## src/rtl/cmp_share_ctrl_pkg.sv

```systemverilog
// Shared definitions for the comparator-sharing controller: FSM encoding,
// default sizing and the combinational helpers used by the top and the core.
package cmp_share_ctrl_pkg;

    // Controller states; the encoding is fixed so debug tooling can decode it.
    typedef enum logic [1:0] {
        ST_IDLE = 2'd0,
        ST_CMP  = 2'd1,
        ST_RESP = 2'd2
    } state_t;

    // Default sizing of the controller.
    localparam int NREQ_DEF  = 4;
    localparam int WIDTH_DEF = 3;

    // The rotating search is written for the largest supported requester
    // count; smaller configurations zero-extend their request vector.
    localparam int RR_MAX = 8;

    // Rotating first-one search: returns the index of the first set bit of
    // req when scanning ptr, ptr+1, ... with wrap modulo nreq. Returns 0 when
    // no bit is set (the caller only uses the result when req is non-zero).
    function automatic int rr_first(input logic [RR_MAX-1:0] req,
                                    input int               ptr,
                                    input int               nreq);
        logic       found;
        int         idx;
        int         win;
        logic [2:0] idx3;
        found = 1'b0;
        win   = 0;
        for (int i = 0; i < RR_MAX; i++) begin
            idx  = (ptr + i) % nreq;
            idx3 = idx[2:0];
            if ((i < nreq) && !found && req[idx3]) begin
                found = 1'b1;
                win   = idx;
            end else begin
                found = found;
            end
        end
        return win;
    endfunction

    // Full-adder cell: sum output.
    function automatic logic fa_sum(input logic a, input logic b, input logic ci);
        return a ^ b ^ ci;
    endfunction

    // Full-adder cell: carry output.
    function automatic logic fa_cout(input logic a, input logic b, input logic ci);
        return (a & b) | (ci & (a ^ b));
    endfunction

endpackage

```

## src/rtl/cmp_share_ctrl_cmp_core.sv

```systemverilog
// Shared unsigned magnitude comparator. Computes x + ~y + 1 with a ripple
// chain of full-adder cells; the carry-out tells x >= y, and the sum bits
// (x - y) tell equality, so no separate XOR tree is needed.
module cmp_core
    import cmp_share_ctrl_pkg::*;
#(
    parameter int WIDTH = WIDTH_DEF
) (
    input  logic [WIDTH-1:0] i_x,
    input  logic [WIDTH-1:0] i_y,
    output logic             o_gt,
    output logic             o_lt,
    output logic             o_eq
);

    logic [WIDTH:0]   w_carry;
    logic [WIDTH-1:0] w_sum;
    logic [WIDTH-1:0] w_ny;
    logic             w_nonzero;

    // Two's-complement subtraction: invert y and inject the +1 as carry-in.
    assign w_ny       = ~i_y;
    assign w_carry[0] = 1'b1;

    for (genvar g = 0; g < WIDTH; g++) begin : g_fa
        assign w_sum[g]     = fa_sum (i_x[g], w_ny[g], w_carry[g]);
        assign w_carry[g+1] = fa_cout(i_x[g], w_ny[g], w_carry[g]);
    end

    // Difference is zero only when x == y; carry-out clear means a borrow.
    assign w_nonzero = |w_sum;
    assign o_eq      = w_carry[WIDTH] & ~w_nonzero;
    assign o_gt      = w_carry[WIDTH] &  w_nonzero;
    assign o_lt      = ~w_carry[WIDTH];

endmodule

```

## src/rtl/cmp_share_ctrl.sv

```systemverilog
// Round-robin controller sharing one magnitude comparator between NREQ
// requesters. IDLE arbitrates and latches the winner's operands, CMP lets
// the comparator settle on the latched operands and registers the flags,
// RESP presents the tagged result for one cycle.
module cmp_share_ctrl
    import cmp_share_ctrl_pkg::*;
#(
    parameter int NREQ  = NREQ_DEF,
    parameter int WIDTH = WIDTH_DEF,
    parameter int IDW   = 2
) (
    input  logic                  clk,
    input  logic                  rst,
    input  logic [NREQ-1:0]       req,
    input  logic [NREQ*WIDTH-1:0] x_in,
    input  logic [NREQ*WIDTH-1:0] y_in,
    output logic [NREQ-1:0]       gnt,
    output logic                  busy,
    output logic                  rsp_valid,
    output logic [IDW-1:0]        rsp_id,
    output logic                  xgty,
    output logic                  xlty,
    output logic                  xeqy
);

    localparam logic [IDW-1:0]  LAST_ID  = IDW'(NREQ - 1);
    localparam logic [IDW-1:0]  ZERO_ID  = IDW'(0);
    localparam logic [IDW-1:0]  ONE_ID   = IDW'(1);
    localparam logic [NREQ-1:0] ZERO_GNT = NREQ'(0);
    localparam logic [NREQ-1:0] ONE_HOT0 = NREQ'(1);
    localparam logic [WIDTH-1:0] ZERO_OP = WIDTH'(0);

    // State and registered outputs.
    state_t           r_state;
    logic [IDW-1:0]   r_ptr;
    logic [IDW-1:0]   r_id;
    logic [WIDTH-1:0] r_x;
    logic [WIDTH-1:0] r_y;
    logic [NREQ-1:0]  r_gnt;
    logic             r_busy;
    logic             r_rsp_valid;
    logic [IDW-1:0]   r_rsp_id;
    logic             r_gt;
    logic             r_lt;
    logic             r_eq;

    // Arbitration and operand-selection nets.
    logic [IDW-1:0]   w_win;
    logic [IDW-1:0]   w_ptr_nxt;
    logic [WIDTH-1:0] w_x_sel;
    logic [WIDTH-1:0] w_y_sel;
    logic             w_gt;
    logic             w_lt;
    logic             w_eq;

    // Winner of the rotating search starting at the round-robin pointer.
    assign w_win = IDW'(rr_first(RR_MAX'(req), int'(r_ptr), NREQ));

    // Pointer moves just past the winner so it gets lowest priority next time.
    assign w_ptr_nxt = (w_win == LAST_ID) ? ZERO_ID : (w_win + ONE_ID);

    // AND-OR multiplexer picking the winner's operand slices.
    always_comb begin
        w_x_sel = ZERO_OP;
        w_y_sel = ZERO_OP;
        for (int i = 0; i < NREQ; i++) begin
            w_x_sel = w_x_sel | (x_in[i*WIDTH +: WIDTH] & {WIDTH{w_win == IDW'(i)}});
            w_y_sel = w_y_sel | (y_in[i*WIDTH +: WIDTH] & {WIDTH{w_win == IDW'(i)}});
        end
    end

    // The single shared comparator always looks at the latched operands, so
    // requester operand changes after capture cannot disturb the result.
    cmp_core #(
        .WIDTH (WIDTH)
    ) u_cmp_core (
        .i_x  (r_x),
        .i_y  (r_y),
        .o_gt (w_gt),
        .o_lt (w_lt),
        .o_eq (w_eq)
    );

    // Controller FSM: arbitration, operand capture, result registration.
    always_ff @(posedge clk or posedge rst) begin
        if (rst) begin
            r_state     <= ST_IDLE;
            r_ptr       <= ZERO_ID;
            r_id        <= ZERO_ID;
            r_x         <= ZERO_OP;
            r_y         <= ZERO_OP;
            r_gnt       <= ZERO_GNT;
            r_busy      <= 1'b0;
            r_rsp_valid <= 1'b0;
            r_rsp_id    <= ZERO_ID;
            r_gt        <= 1'b0;
            r_lt        <= 1'b0;
            r_eq        <= 1'b0;
        end else begin
            case (r_state)
                ST_IDLE: begin
                    r_rsp_valid <= 1'b0;
                    if (|req) begin
                        r_x     <= w_x_sel;
                        r_y     <= w_y_sel;
                        r_gnt   <= ONE_HOT0 << w_win;
                        r_id    <= w_win;
                        r_ptr   <= w_ptr_nxt;
                        r_busy  <= 1'b1;
                        r_state <= ST_CMP;
                    end else begin
                        r_gnt   <= ZERO_GNT;
                        r_busy  <= 1'b0;
                        r_state <= ST_IDLE;
                    end
                end
                ST_CMP: begin
                    r_gt        <= w_gt;
                    r_lt        <= w_lt;
                    r_eq        <= w_eq;
                    r_rsp_id    <= r_id;
                    r_rsp_valid <= 1'b1;
                    r_gnt       <= ZERO_GNT;
                    r_busy      <= 1'b1;
                    r_state     <= ST_RESP;
                end
                ST_RESP: begin
                    r_rsp_valid <= 1'b0;
                    r_gnt       <= ZERO_GNT;
                    r_busy      <= 1'b0;
                    r_state     <= ST_IDLE;
                end
                default: begin
                    r_rsp_valid <= 1'b0;
                    r_gnt       <= ZERO_GNT;
                    r_busy      <= 1'b0;
                    r_state     <= ST_IDLE;
                end
            endcase
        end
    end

    assign gnt       = r_gnt;
    assign busy      = r_busy;
    assign rsp_valid = r_rsp_valid;
    assign rsp_id    = r_rsp_id;
    assign xgty      = r_gt;
    assign xlty      = r_lt;
    assign xeqy      = r_eq;

endmodule

```

## config.mk

```make
export PLATFORM = asap7
export DESIGN_NAME = cmp_share_ctrl
export DESIGN_NICKNAME = d
export VERILOG_FILES = /design/src/rtl/cmp_share_ctrl_pkg.sv /design/src/rtl/cmp_share_ctrl_cmp_core.sv /design/src/rtl/cmp_share_ctrl.sv
export SDC_FILE = /design/constraint.sdc
export NUM_CORES = 1
export LEC_CHECK = 0
export ABC_AREA = 0
export BUFFER_PORTS_ARGS = -buffer_cell BUFx2_ASAP7_75t_R
export CORE_ASPECT_RATIO = 2
export CORE_MARGIN = 0.75
export CORE_UTILIZATION = 48
export CORNER = WC
export CTS_CLUSTER_DIAMETER = 25
export CTS_CLUSTER_SIZE = 24
export DETAILED_ROUTE_END_ITERATION = 10
export PLACE_DENSITY = 0.77
export SKIP_LAST_GASP = 1
export SYNTH_ARGS = -nofsm -noshare
export SYNTH_HDL_FRONTEND = slang
export SYNTH_SLANG_ARGS = --single-unit
```

## constraint.sdc

```tcl
# times in ps, capacitances in fF
create_clock -name clk -period 427 [get_ports clk]
set_clock_uncertainty 5 [all_clocks]
set_input_delay 21.35 -clock clk [delete_from_list [all_inputs] [get_ports clk]]
set_output_delay 21.35 -clock clk [all_outputs]
set_load 0.5 [all_outputs]
```

==> flow_summary.toml, run 1 <==
[yosys]
synth_seq_cells = 22
syn_avg_cell_area_um2 = 0.1424
postSynthCellCount = 136
ys_warn_count = 1
synth_area_um2 = 19.36
seq_area_frac_synth = 0.4307
synth_cell_types = 26

[power_and_ir_drop]
p_leak_nw = 222.9
peakVddDrop_v = 0.003371
power_switching_share = 0.3727
clkPwrFrac = 0.077
p_int_w = 0.0001685
switchingPower_w = 0.0001003
p_total_w = 0.0002690
powerDensity_nw_per_um2 = 10480
power.share.sequential = 0.352
power.share.combinational = 0.572

[clock_network]
clk_path_buf_depth = 2
clkLatencyLatePin_ps = 70
path_clk_slew_ps = 59
cts_tree = "built"
cts_root_buffer = "BUFx2"
h-tree-depth = 1
cts_buffers = 3
numClockSinks = 22

[sta]
finalHoldViolCount = 0
finalCritPeriodShare = 0.9818
worstMarginPinSlew_ps = 139.5
rsz0062_at_grt = "no"
finalMaxSlewViolations = 0
fin_tns_setup_ps = 0
fin_crit_ps = 419.2
setup-violations-final = 0
fin_hold_ws_ps = 3.956
max_freq_mhz = 2385
slew_headroom = 0.5641
fin_ws_ps = 7.790

[worst_setup_path]
start_kind = "register"
critical_path_class = "reg2reg"
cp_max_fo = 7
worstPathRequired_ps = 488
critPathCaptureType = "register"
regToRegStartpoint = "r_ptr[1]"
crit_arrival_ps = 480
rrSetupSlack_ps = 8
cp_slowest_stage_delay_ps = 118
crit_slowest_cell = "DFFASRHQNx1"
worstReg2RegEnd = "r_x[1]"
reg2regPathDepth = 6
cp_cell_sequence = "BUFx3, OAI21x1, AO221x1, OA211x2, OA211x2, AO221x1"

[placed_design]
gp_congestion = 0.5643
post-place-ws_ps = 21.27
place_hpwl_um = 308.3
portBuffers = 40

[hold_path]
hold_depth = 3
hp-class = "in2reg"
min_from = "x_in[8]"
min_to = "r_x[2]"

[grt]
grt_pass1_vias = 1534
grt_max_degree = 23
grt_use_total = 0.07137
globalRouteOverflowTotal = 0
grt_first_pass_wirelength_um = 589

[floorplan]
die-area_um2 = 62.78
die_x_um = 5.990
core_region_area_um2 = 39.93
fp.dieH_um = 10.48
rows = 33
pin_count = 41
start_util = 0.4848

[status]
status = "complete, no violations"

[cells_and_area]
diodes = 0
final_layout_size_suffix_gt1_frac = 0.4780
area_growth_pct = 32.53
final_net_count = 236
post-route-util = 0.6426

[job]
maxCapViolations = 0

[drt]
first_iter_violations = 52
drt-wirelength-per-cell_um = 1.336
detail_route.vias_per_cell = 5.672
drc = 0
vias = 1537
drt_first_pass_iters = 4
routed_wl_um = 362
antenna_left = 0
[through the flow]
step,instances,cell area [um^2]
after CTS,268,25.41
after global placement,263,25.05
after detailed placement,263,25.05
after floorplan,157,20.28
after global routing,271,25.66
final,271,25.66
[flip-flops by register name, indices dropped and copies added (netlist names)]
| register | count |
|---|---|
| r_ptr | 2 |
| busy | 1 |
| gnt | 4 |
| rsp_valid | 1 |
| r_id | 2 |
| r_y | 3 |
| xlty | 1 |
| rsp_id | 2 |
| r_x | 3 |
| xgty | 1 |
| r_state | 1 |
| xeqy | 1 |
[Yosys cell counts]
master / count / area, um^2
XNOR2x2: 1 / 0.1604
DFFASRHQNx1: 22 / 8.340
AO21x1: 9 / 0.7873
OR4x1: 1 / 0.1021
AND2x2: 2 / 0.1750
BUFx6f: 1 / 0.1458
TIEHIx1: 1 / 0.04374
MAJx2: 2 / 0.2624
OA21x2: 8 / 0.8165
INVx2: 1 / 0.05832
AO22x1: 1 / 0.1312
AND3x1: 3 / 0.2624
OAI21x1: 2 / 0.2333
NAND2x1: 5 / 0.4374
OR2x6: 1 / 0.1750
OA211x2: 25 / 2.916
AOI221x1: 2 / 0.4082
INVx1: 24 / 1.050
OAI22x1: 2 / 0.2916
AO221x1: 7 / 1.021
XOR2x2: 2 / 0.3208
OR2x2: 1 / 0.08748
BUFx2: 5 / 0.3645
OR3x1: 2 / 0.1750
NAND3x1: 1 / 0.1604
NOR2x1: 5 / 0.4374
[power groups by stage]
stage	sequential, W	combinational, W	clock [W]
finish	0.0000946	0.000154	0.0000206
global route	0.0000963	0.000163	0.0000222
detailed placement	0.0000960	0.000152	0
global placement	0.0000952	0.000149	0
CTS	0.0000946	0.000152	0.0000208
floorplan	0.0000944	0.000126	0
[layout by cell type (no fill, tap or decap), types with 5 or more instances in the layout]
master,count
AO21x1,9
OA211x2,25
OA21x2,8
AO221x1,7
BUFx2,52
INVx1,23
TIEHIx1,22
NAND2x1,5
DFFASRHQNx1,22
NOR2x1,5
[critical path, delay by kind of cell (launching register included)]
family / cells / cell delay (ps)
compound gates: 5 / 246
buf+inv: 1 / 44
flops: 1 / 118
[area by class of cell]
cell class              count  area (um^2)
multi-input cells          82        9.360
well taps                  66        1.925
flip-flops and latches     22        8.340
clock buffers               3       0.2187
inverters                  25        1.123
tie cells                  22       0.9623
repair buffers             50        3.660
fillers                   242        14.27
clock inverters             1      0.07290
[per-layer routing]
layer	vias up	global-route usage	wire, um
M6	0	0	0
M4	25	0.01185	20
M1	603	-	-
M2	820	0.1227	106
M5	0	0.03434	19
M3	89	0.1720	216
M7	-	0	0
[worst max path at each step]
stage | start | endpoint | slack (ps)
floorplan | r_ptr[1] | r_x[0] | 9
global placement | r_ptr[1] | r_y[0] | 27
detailed placement | r_ptr[1] | r_ptr[1] | 21
CTS | r_ptr[1] | r_y[2] | 9
global route | r_ptr[1] | r_x[1] | 1
finish | r_ptr[1] | r_x[1] | 8
[timing repair]
action | CTS | global route
hold buffers | 1 | 2
gates resized for setup | 0 | 2
setup endpoints to repair | 0 | 8
endpoints found under the hold margin | 22 | 2
setup buffers | 0 | 1
[logic make-up (layout without fill, tap and decap cells)]
group,after synthesis,after routing,share of synthesized area
AO/OA/AOI/OAI,56,56,0.3411
buffers and inverters,31,79,0.08358
flip-flops,22,22,0.4307
AND/OR/NAND/NOR,21,21,0.1039
XOR/XNOR,3,3,0.02485
adder cells (fa/ha/maj),2,2,0.01355
other,1,22,0.002259
(Power assumes the default switching activity.)
==> run 2, diff against run 1 <==
--- a/config.mk
+++ b/config.mk
@@ -5,16 +5,16 @@
 export SDC_FILE = /design/constraint.sdc
 export NUM_CORES = 1
 export LEC_CHECK = 0
-export ABC_AREA = 0
+export ABC_AREA = 1
 export BUFFER_PORTS_ARGS = -buffer_cell BUFx2_ASAP7_75t_R
 export CORE_ASPECT_RATIO = 2
 export CORE_MARGIN = 0.75
-export CORE_UTILIZATION = 48
+export CORE_UTILIZATION = 50
 export CORNER = WC
 export CTS_CLUSTER_DIAMETER = 25
 export CTS_CLUSTER_SIZE = 24
 export DETAILED_ROUTE_END_ITERATION = 10
-export PLACE_DENSITY = 0.77
+export PLACE_DENSITY = 0.78
 export SKIP_LAST_GASP = 1
 export SYNTH_ARGS = -nofsm -noshare
 export SYNTH_HDL_FRONTEND = slang
==> run 2 against run 1 <==
  * The run now ends with setup timing unresolved
  * Wire length grew 37%
  * Utilization rose by 7.5 points
  * Sequential share of layout area down 9.3 points
  * Register-to-register slack got worse by 110 ps
  * Synthesized area is 31% higher
  * Flip-flop and latch count did not move
  * First-iteration DRC count is 67% lower
  * Clock-buffer cell count grew 1
  * Worst setup slack got worse by 110 ps
  * Non-clock buffer count increased by 48
  * Worst hold slack lost 2.9 ps
  * Critical path type unchanged
==> flow_summary.toml, run 2 <==
[status]
status = "complete, but fails checks"
violations = "setup timing"

[yosys]
yosysMostFrequentCell = "INVx1"
synth_seq_cells = 22
yosysTopAreaCell = "DFFASRHQNx1"
postSynthCellCount = 192
synthArstFlopShare = 1.000
syn_avg_cell_area_um2 = 0.1323
synthTopCellsByArea = "DFFASRHQNx1, NOR3x1, AOI21x1"
synth_cell_types = 28
seq_area_frac_synth = 0.3284
netlist.area_leader.share = 0.3284
synth_top_flop_cell = "DFFASRHQNx1"
synth_commonest_cells = "INVx1, NOR2x1, DFFASRHQNx1, AOI21x1, NOR3x1"
ys_warn_count = 1
synth_area_um2 = 25.40

[worst_setup_path]
cp_max_fo = 6
cp_slowest_stage_delay_ps = 110
regToRegStartpoint = "r_ptr[0]"
cpLargestDelayFamily = "buffers and inverters"
cp_cell_sequence = "BUFx6f, XOR2x2, OAI21x1, BUFx3, AOI21x1, INVx1, OAI21x1, AOI21x1, BUFx3, NOR3x1, NOR3x1, AOI21x1"
crit_arrival_ps = 565
start_kind = "register"
crit_slowest_cell = "DFFASRHQNx1"
crit_start = "r_ptr[0]"
critPathCaptureType = "register"
crit_buf_inv = 4
worstPathRequired_ps = 467
rrSetupSlack_ps = -98
cpMostUsedCell = "AOI21x1"
critical_path_class = "reg2reg"

[floorplan]
die-area_um2 = 75.71
die_x_um = 6.539
pin_count = 41
core_region_area_um2 = 50.17
fp.dieH_um = 11.58
start_util = 0.5062
rows = 37

[hold_path]
hp-class = "in2reg"
min_from = "y_in[8]"

[drt]
vias = 1947
drt_first_pass_iters = 3
antenna_left = 0
drc = 0
drt-wirelength-per-cell_um = 1.302
detail_route.vias_per_cell = 5.110
first_iter_violations = 17
routed_wl_um = 496

[placed_design]
portBuffers = 40
place_area_um2 = 32.78
gp_congestion = 0.5208
place_hpwl_um = 389.6

[cells_and_area]
area_growth_pct = 41.74
layout_common_cells = "BUFx2, INVx1, DFFASRHQNx1, TIEHIx1, NOR2x1"
finalInstanceArea_um2 = 36.00
num-fill-cells = 267
diodes = 0
largest_reg_flops = 4
final_layout_size_suffix_gt1_frac = 0.4235
final_common_cell = "BUFx2"
final_net_count = 338

[clock_network]
path_clk_slew_ps = 57
cts_buffers = 3
h-tree-depth = 1
clkLatencyLatePin_ps = 70
numClockSinks = 22
cts_tree = "built"
clk_path_buf_depth = 2
cts_root_buffer = "BUFx2"

[sta]
fin_ws_ps = -97.89
fin_crit_ps = 524.9
max_freq_mhz = 1905
finalMaxSlewViolations = 0
setup-violations-final = 14
finalHoldViolCount = 0
worstMarginPinSlew_ps = 214.0
rsz0062_at_grt = "yes"
slew_headroom = 0.3312
finalCritPeriodShare = 1.229

[grt]
globalRouteOverflowTotal = 0
grt_first_pass_wirelength_um = 820
grt_max_degree = 18
grt_use_total = 0.08535
grt_pass1_vias = 2005

[job]
maxCapViolations = 0
## run 2: cell count changes after synthesis, sizes merged, moves of 14 or more
cell,delta
AOI21,+18
INV,+14
NOR2,+23
NOR3,+18
OA211,-25
## run 2: final timing paths
path	endpoint	depth (start not counted)
worst min-delay path	r_y[2]	5
worst min register to register	xeqy	1
worst max register to register	r_y[1]	12
worst max-delay path	r_y[1]	12
min in group asynchronous	xgty	3
max in group asynchronous	r_x[0]	4
## run 2: layout make-up
cell class	count	area [um^2]	share of cell area
Multi-Input combinational cell	122	14.52	0.4034
Sequential cell	22	8.340	0.2317
Timing Repair Buffer	98	7.873	0.2187
Tap cell	74	2.158	0.05994
Inverter	39	1.750	0.04860
Tie cell	22	0.9623	0.02673
Clock buffer	4	0.3937	0.01094
## run 2: per-layer routing
metal	global-route usage	routed length [um]	up-vias	part of all wire
M1	-	-	811	-
M2	0.1312	131	1011	0.26
M3	0.2173	298	89	0.60
M4	0.01190	28	34	0.056
M5	0.04252	37	2	0.075
M6	0	0	0	0
M7	0	0	-	0
## run 2: cell families (layout without fill, tap and decap cells)
kind of cell,Yosys count,in the layout,synth area share
xor gates and xnor gates,3,3,0.01894
and+or+nand+nor,81,81,0.3657
DFF,22,22,0.3284
buffers and inverters,47,141,0.1148
AOI/OAI and AO/OA,38,38,0.1705
other,1,22,0.001722
## run 2: metrics by stage
step / cells / hold WS [ps] / setup TNS (ps) / setup slack [ps] / util
floorplan: 213 / 27.83 / -892.2 / -82.46 / -
global placement: 348 / 55.28 / -961.8 / -85.79 / 0.6533
detailed placement: 348 / 56.03 / -1071 / -97.76 / 0.6533
CTS: 377 / 1.394 / -1008 / -90.68 / 0.7056
global route: 381 / 1.865 / -1367 / -118.8 / 0.7175
finish: 381 / 1.072 / -1118 / -97.89 / 0.7175
## run 2: timing repair
action                                  CTS  global route
endpoints found under the hold margin    22             2
endpoints found under the setup margin   14            14
gates resized for setup                  11             5
cloned                                    1             0
setup buffers                             7             2
hold buffers                             17             2
pin swaps                                16            11
## run 2: worst reg2reg max path, stage delays in order (launching register included)
cell and delay (ps):
DFFASRHQNx1 110, BUFx6f 41, XOR2x2 56, OAI21x1 32
BUFx3 38, AOI21x1 24, INVx1 21, OAI21x1 16
AOI21x1 33, BUFx3 47, NOR3x1 26, NOR3x1 30
AOI21x1 21
Power of run 2 is not shown: default switching activity piles up to over one toggle a cycle in this logic, so the estimate is an artifact.
==> run 3, diff against run 2 <==
--- a/config.mk
+++ b/config.mk
@@ -5,16 +5,17 @@
 export SDC_FILE = /design/constraint.sdc
 export NUM_CORES = 1
 export LEC_CHECK = 0
-export ABC_AREA = 1
+export ABC_AREA = 0
 export BUFFER_PORTS_ARGS = -buffer_cell BUFx2_ASAP7_75t_R
 export CORE_ASPECT_RATIO = 2
 export CORE_MARGIN = 0.75
-export CORE_UTILIZATION = 50
+export CORE_UTILIZATION = 48
 export CORNER = WC
 export CTS_CLUSTER_DIAMETER = 25
 export CTS_CLUSTER_SIZE = 24
 export DETAILED_ROUTE_END_ITERATION = 10
-export PLACE_DENSITY = 0.78
+export MAX_ROUTING_LAYER = M5
+export PLACE_DENSITY = 0.77
 export SKIP_LAST_GASP = 1
 export SYNTH_ARGS = -nofsm -noshare
 export SYNTH_HDL_FRONTEND = slang
==> run 3 against run 2 <==
  * The flow now finishes without violations
  * Wire length decreased by 28%
  * Sequential share of layout area increased by 9.4 points
  * Fmax is 23% higher
  * Non-clock buffer count shrank 49
  * Register-to-register slack improved by 99 ps
  * Worst setup slack better by 99 ps
  * Final cell count shrank 29%
  * Die area fell by 17%
  * Critical path depth fell by 6
==> flow_summary.toml, run 3 (synthesized netlist as in run 1, its figures left out) <==
[status]
status = "complete, no violations"

[sta]
setup-violations-final = 0
fin_crit_ps = 425.6
fin_tns_setup_ps = 0
worstMarginPinSlew_ps = 141.7
max_freq_mhz = 2350
finalMaxSlewViolations = 0
finalHoldViolCount = 0
fin_hold_ws_ps = 3.160
slew_headroom = 0.5571
finalCritPeriodShare = 0.9967

[clock_network]
cts_tree = "built"
clkLatencyLatePin_ps = 70
numClockSinks = 22
cts_root_buffer = "BUFx2"
clk_path_buf_depth = 2
path_clk_slew_ps = 58
cts_buffers = 3
h-tree-depth = 1

[floorplan]
fp.dieH_um = 10.48
core_region_area_um2 = 39.93
die-area_um2 = 62.78
start_util = 0.4848
pin_count = 41
rows = 33
die_x_um = 5.990

[grt]
grt_pass1_vias = 1515
grt_first_pass_wirelength_um = 589
grt_max_degree = 23
globalRouteOverflowTotal = 0
grt_use_total = 0.09306

[hold_path]
hold_depth = 3
min_from = "y_in[7]"
min_to = "r_y[1]"
hp-class = "in2reg"

[power_and_ir_drop]
peakVddDrop_v = 0.003753
power.share.combinational = 0.572
power_switching_share = 0.3735
p_int_w = 0.0001680
powerDensity_nw_per_um2 = 10500
p_leak_nw = 221.4
clkPwrFrac = 0.076
switchingPower_w = 0.0001003
p_total_w = 0.0002686
power.share.sequential = 0.352

[worst_setup_path]
worstPathRequired_ps = 487
reg2regPathDepth = 6
cp_cell_sequence = "BUFx2, OAI21x1, AO221x1, OA211x2, OA211x2, AO221x1"
crit_buf_inv = 1
worstReg2RegEnd = "r_y[2]"
crit_slowest_cell = "DFFASRHQNx1"
critical_path_class = "reg2reg"
cpLargestDelayFamily = "compound AO/OA/AOI/OAI gates"
cp_slowest_stage_delay_ps = 118
crit_arrival_ps = 486
rrSetupSlack_ps = 1
regToRegStartpoint = "r_ptr[1]"
start_kind = "register"
cp_max_fo = 7
critPathCaptureType = "register"

[placed_design]
gp_congestion = 0.6411
portBuffers = 40
place_hpwl_um = 310.2

[cells_and_area]
final_common_cell = "BUFx2"
num-fill-cells = 250
final_net_count = 235
post-route-util = 0.6404
layout_common_cells = "BUFx2, OA211x2, INVx1"
largest_reg_flops = 4
final_layout_size_suffix_gt1_frac = 0.4755
area_growth_pct = 32.08
diodes = 0

[drt]
drt_first_pass_iters = 4
routed_wl_um = 358
drc = 0
vias = 1529
detail_route.vias_per_cell = 5.663
drt-wirelength-per-cell_um = 1.326
first_iter_violations = 45
antenna_left = 0

[job]
maxCapViolations = 0
[run 3: cell count changes in the layout (fill, tap and decap cells not counted), sizes merged, moves of 13 or more]
cell,previous run,this run
INV,39,26
NOR2,28,5
BUF,102,52
NOR3,18,0
OA211,0,25
AOI21,18,0
[run 3: final cells by class]
class	instances	area, um^2	area share
Multi-Input combinational cell	82	9.360	0.3660
Sequential cell	22	8.340	0.3261
Timing Repair Buffer	49	3.572	0.1397
Tap cell	66	1.925	0.07526
Inverter	25	1.123	0.04390
Tie cell	22	0.9623	0.03763
Clock buffer	3	0.2187	0.008552
Clock inverter	1	0.07290	0.002851
[run 3: how the worst max path moves through the flow]
stage | startpoint | to | slack (ps) | cells past startpoint
floorplan | r_ptr[1] | r_x[0] | 9 | 6
global placement | r_ptr[1] | r_y[0] | 27 | 6
detailed placement | r_ptr[1] | r_y[2] | 19 | 6
CTS | r_ptr[1] | r_y[2] | 6 | 6
global route | r_ptr[1] | r_x[1] | -3 | 6
finish | r_ptr[1] | r_y[2] | 1 | 6
[run 3: metrics by stage]
step | cells | instance area [um^2] | setup WS, ps
2_1_floorplan | 157 | 20.28 | 8.835
3_3_place_gp | 263 | 25.05 | 27.39
3_5_place_dp | 263 | 25.05 | 19.23
4_1_cts | 268 | 25.41 | 6.044
5_1_grt | 270 | 25.57 | -2.990
6_report | 270 | 25.57 | 1.396
[run 3: power groups by stage]
stage               Sequential (W)  Clock [W]  Combinational (W)
floorplan                0.0000944          0           0.000126
CTS                      0.0000945  0.0000208           0.000152
global route             0.0000961  0.0000221           0.000162
detailed placement       0.0000960          0           0.000152
finish                   0.0000944  0.0000205           0.000154
global placement         0.0000952          0           0.000149
[run 3: worst min-delay path: stages]
cell and delay (ps):
BUFx2 23, AO21x1 29, AO221x1 35
[run 3: per-layer routing]
layer / share of wire / vias up / GRT usage / routed length, um
M1: - / 601 / - / -
M2: 0.32 / 817 / 0.1304 / 113
M3: 0.57 / 83 / 0.1670 / 205
M4: 0.039 / 28 / 0.004881 / 14
M5: 0.067 / 0 / 0.03906 / 24
M6: 0 / 0 / - / 0
M7: 0 / - / - / 0
[run 3: repair_timing]
action	CTS	global route
setup buffers	0	1
setup endpoints to repair	0	8
resized for setup	0	1
hold endpoints to repair	22	1
hold buffers	1	1
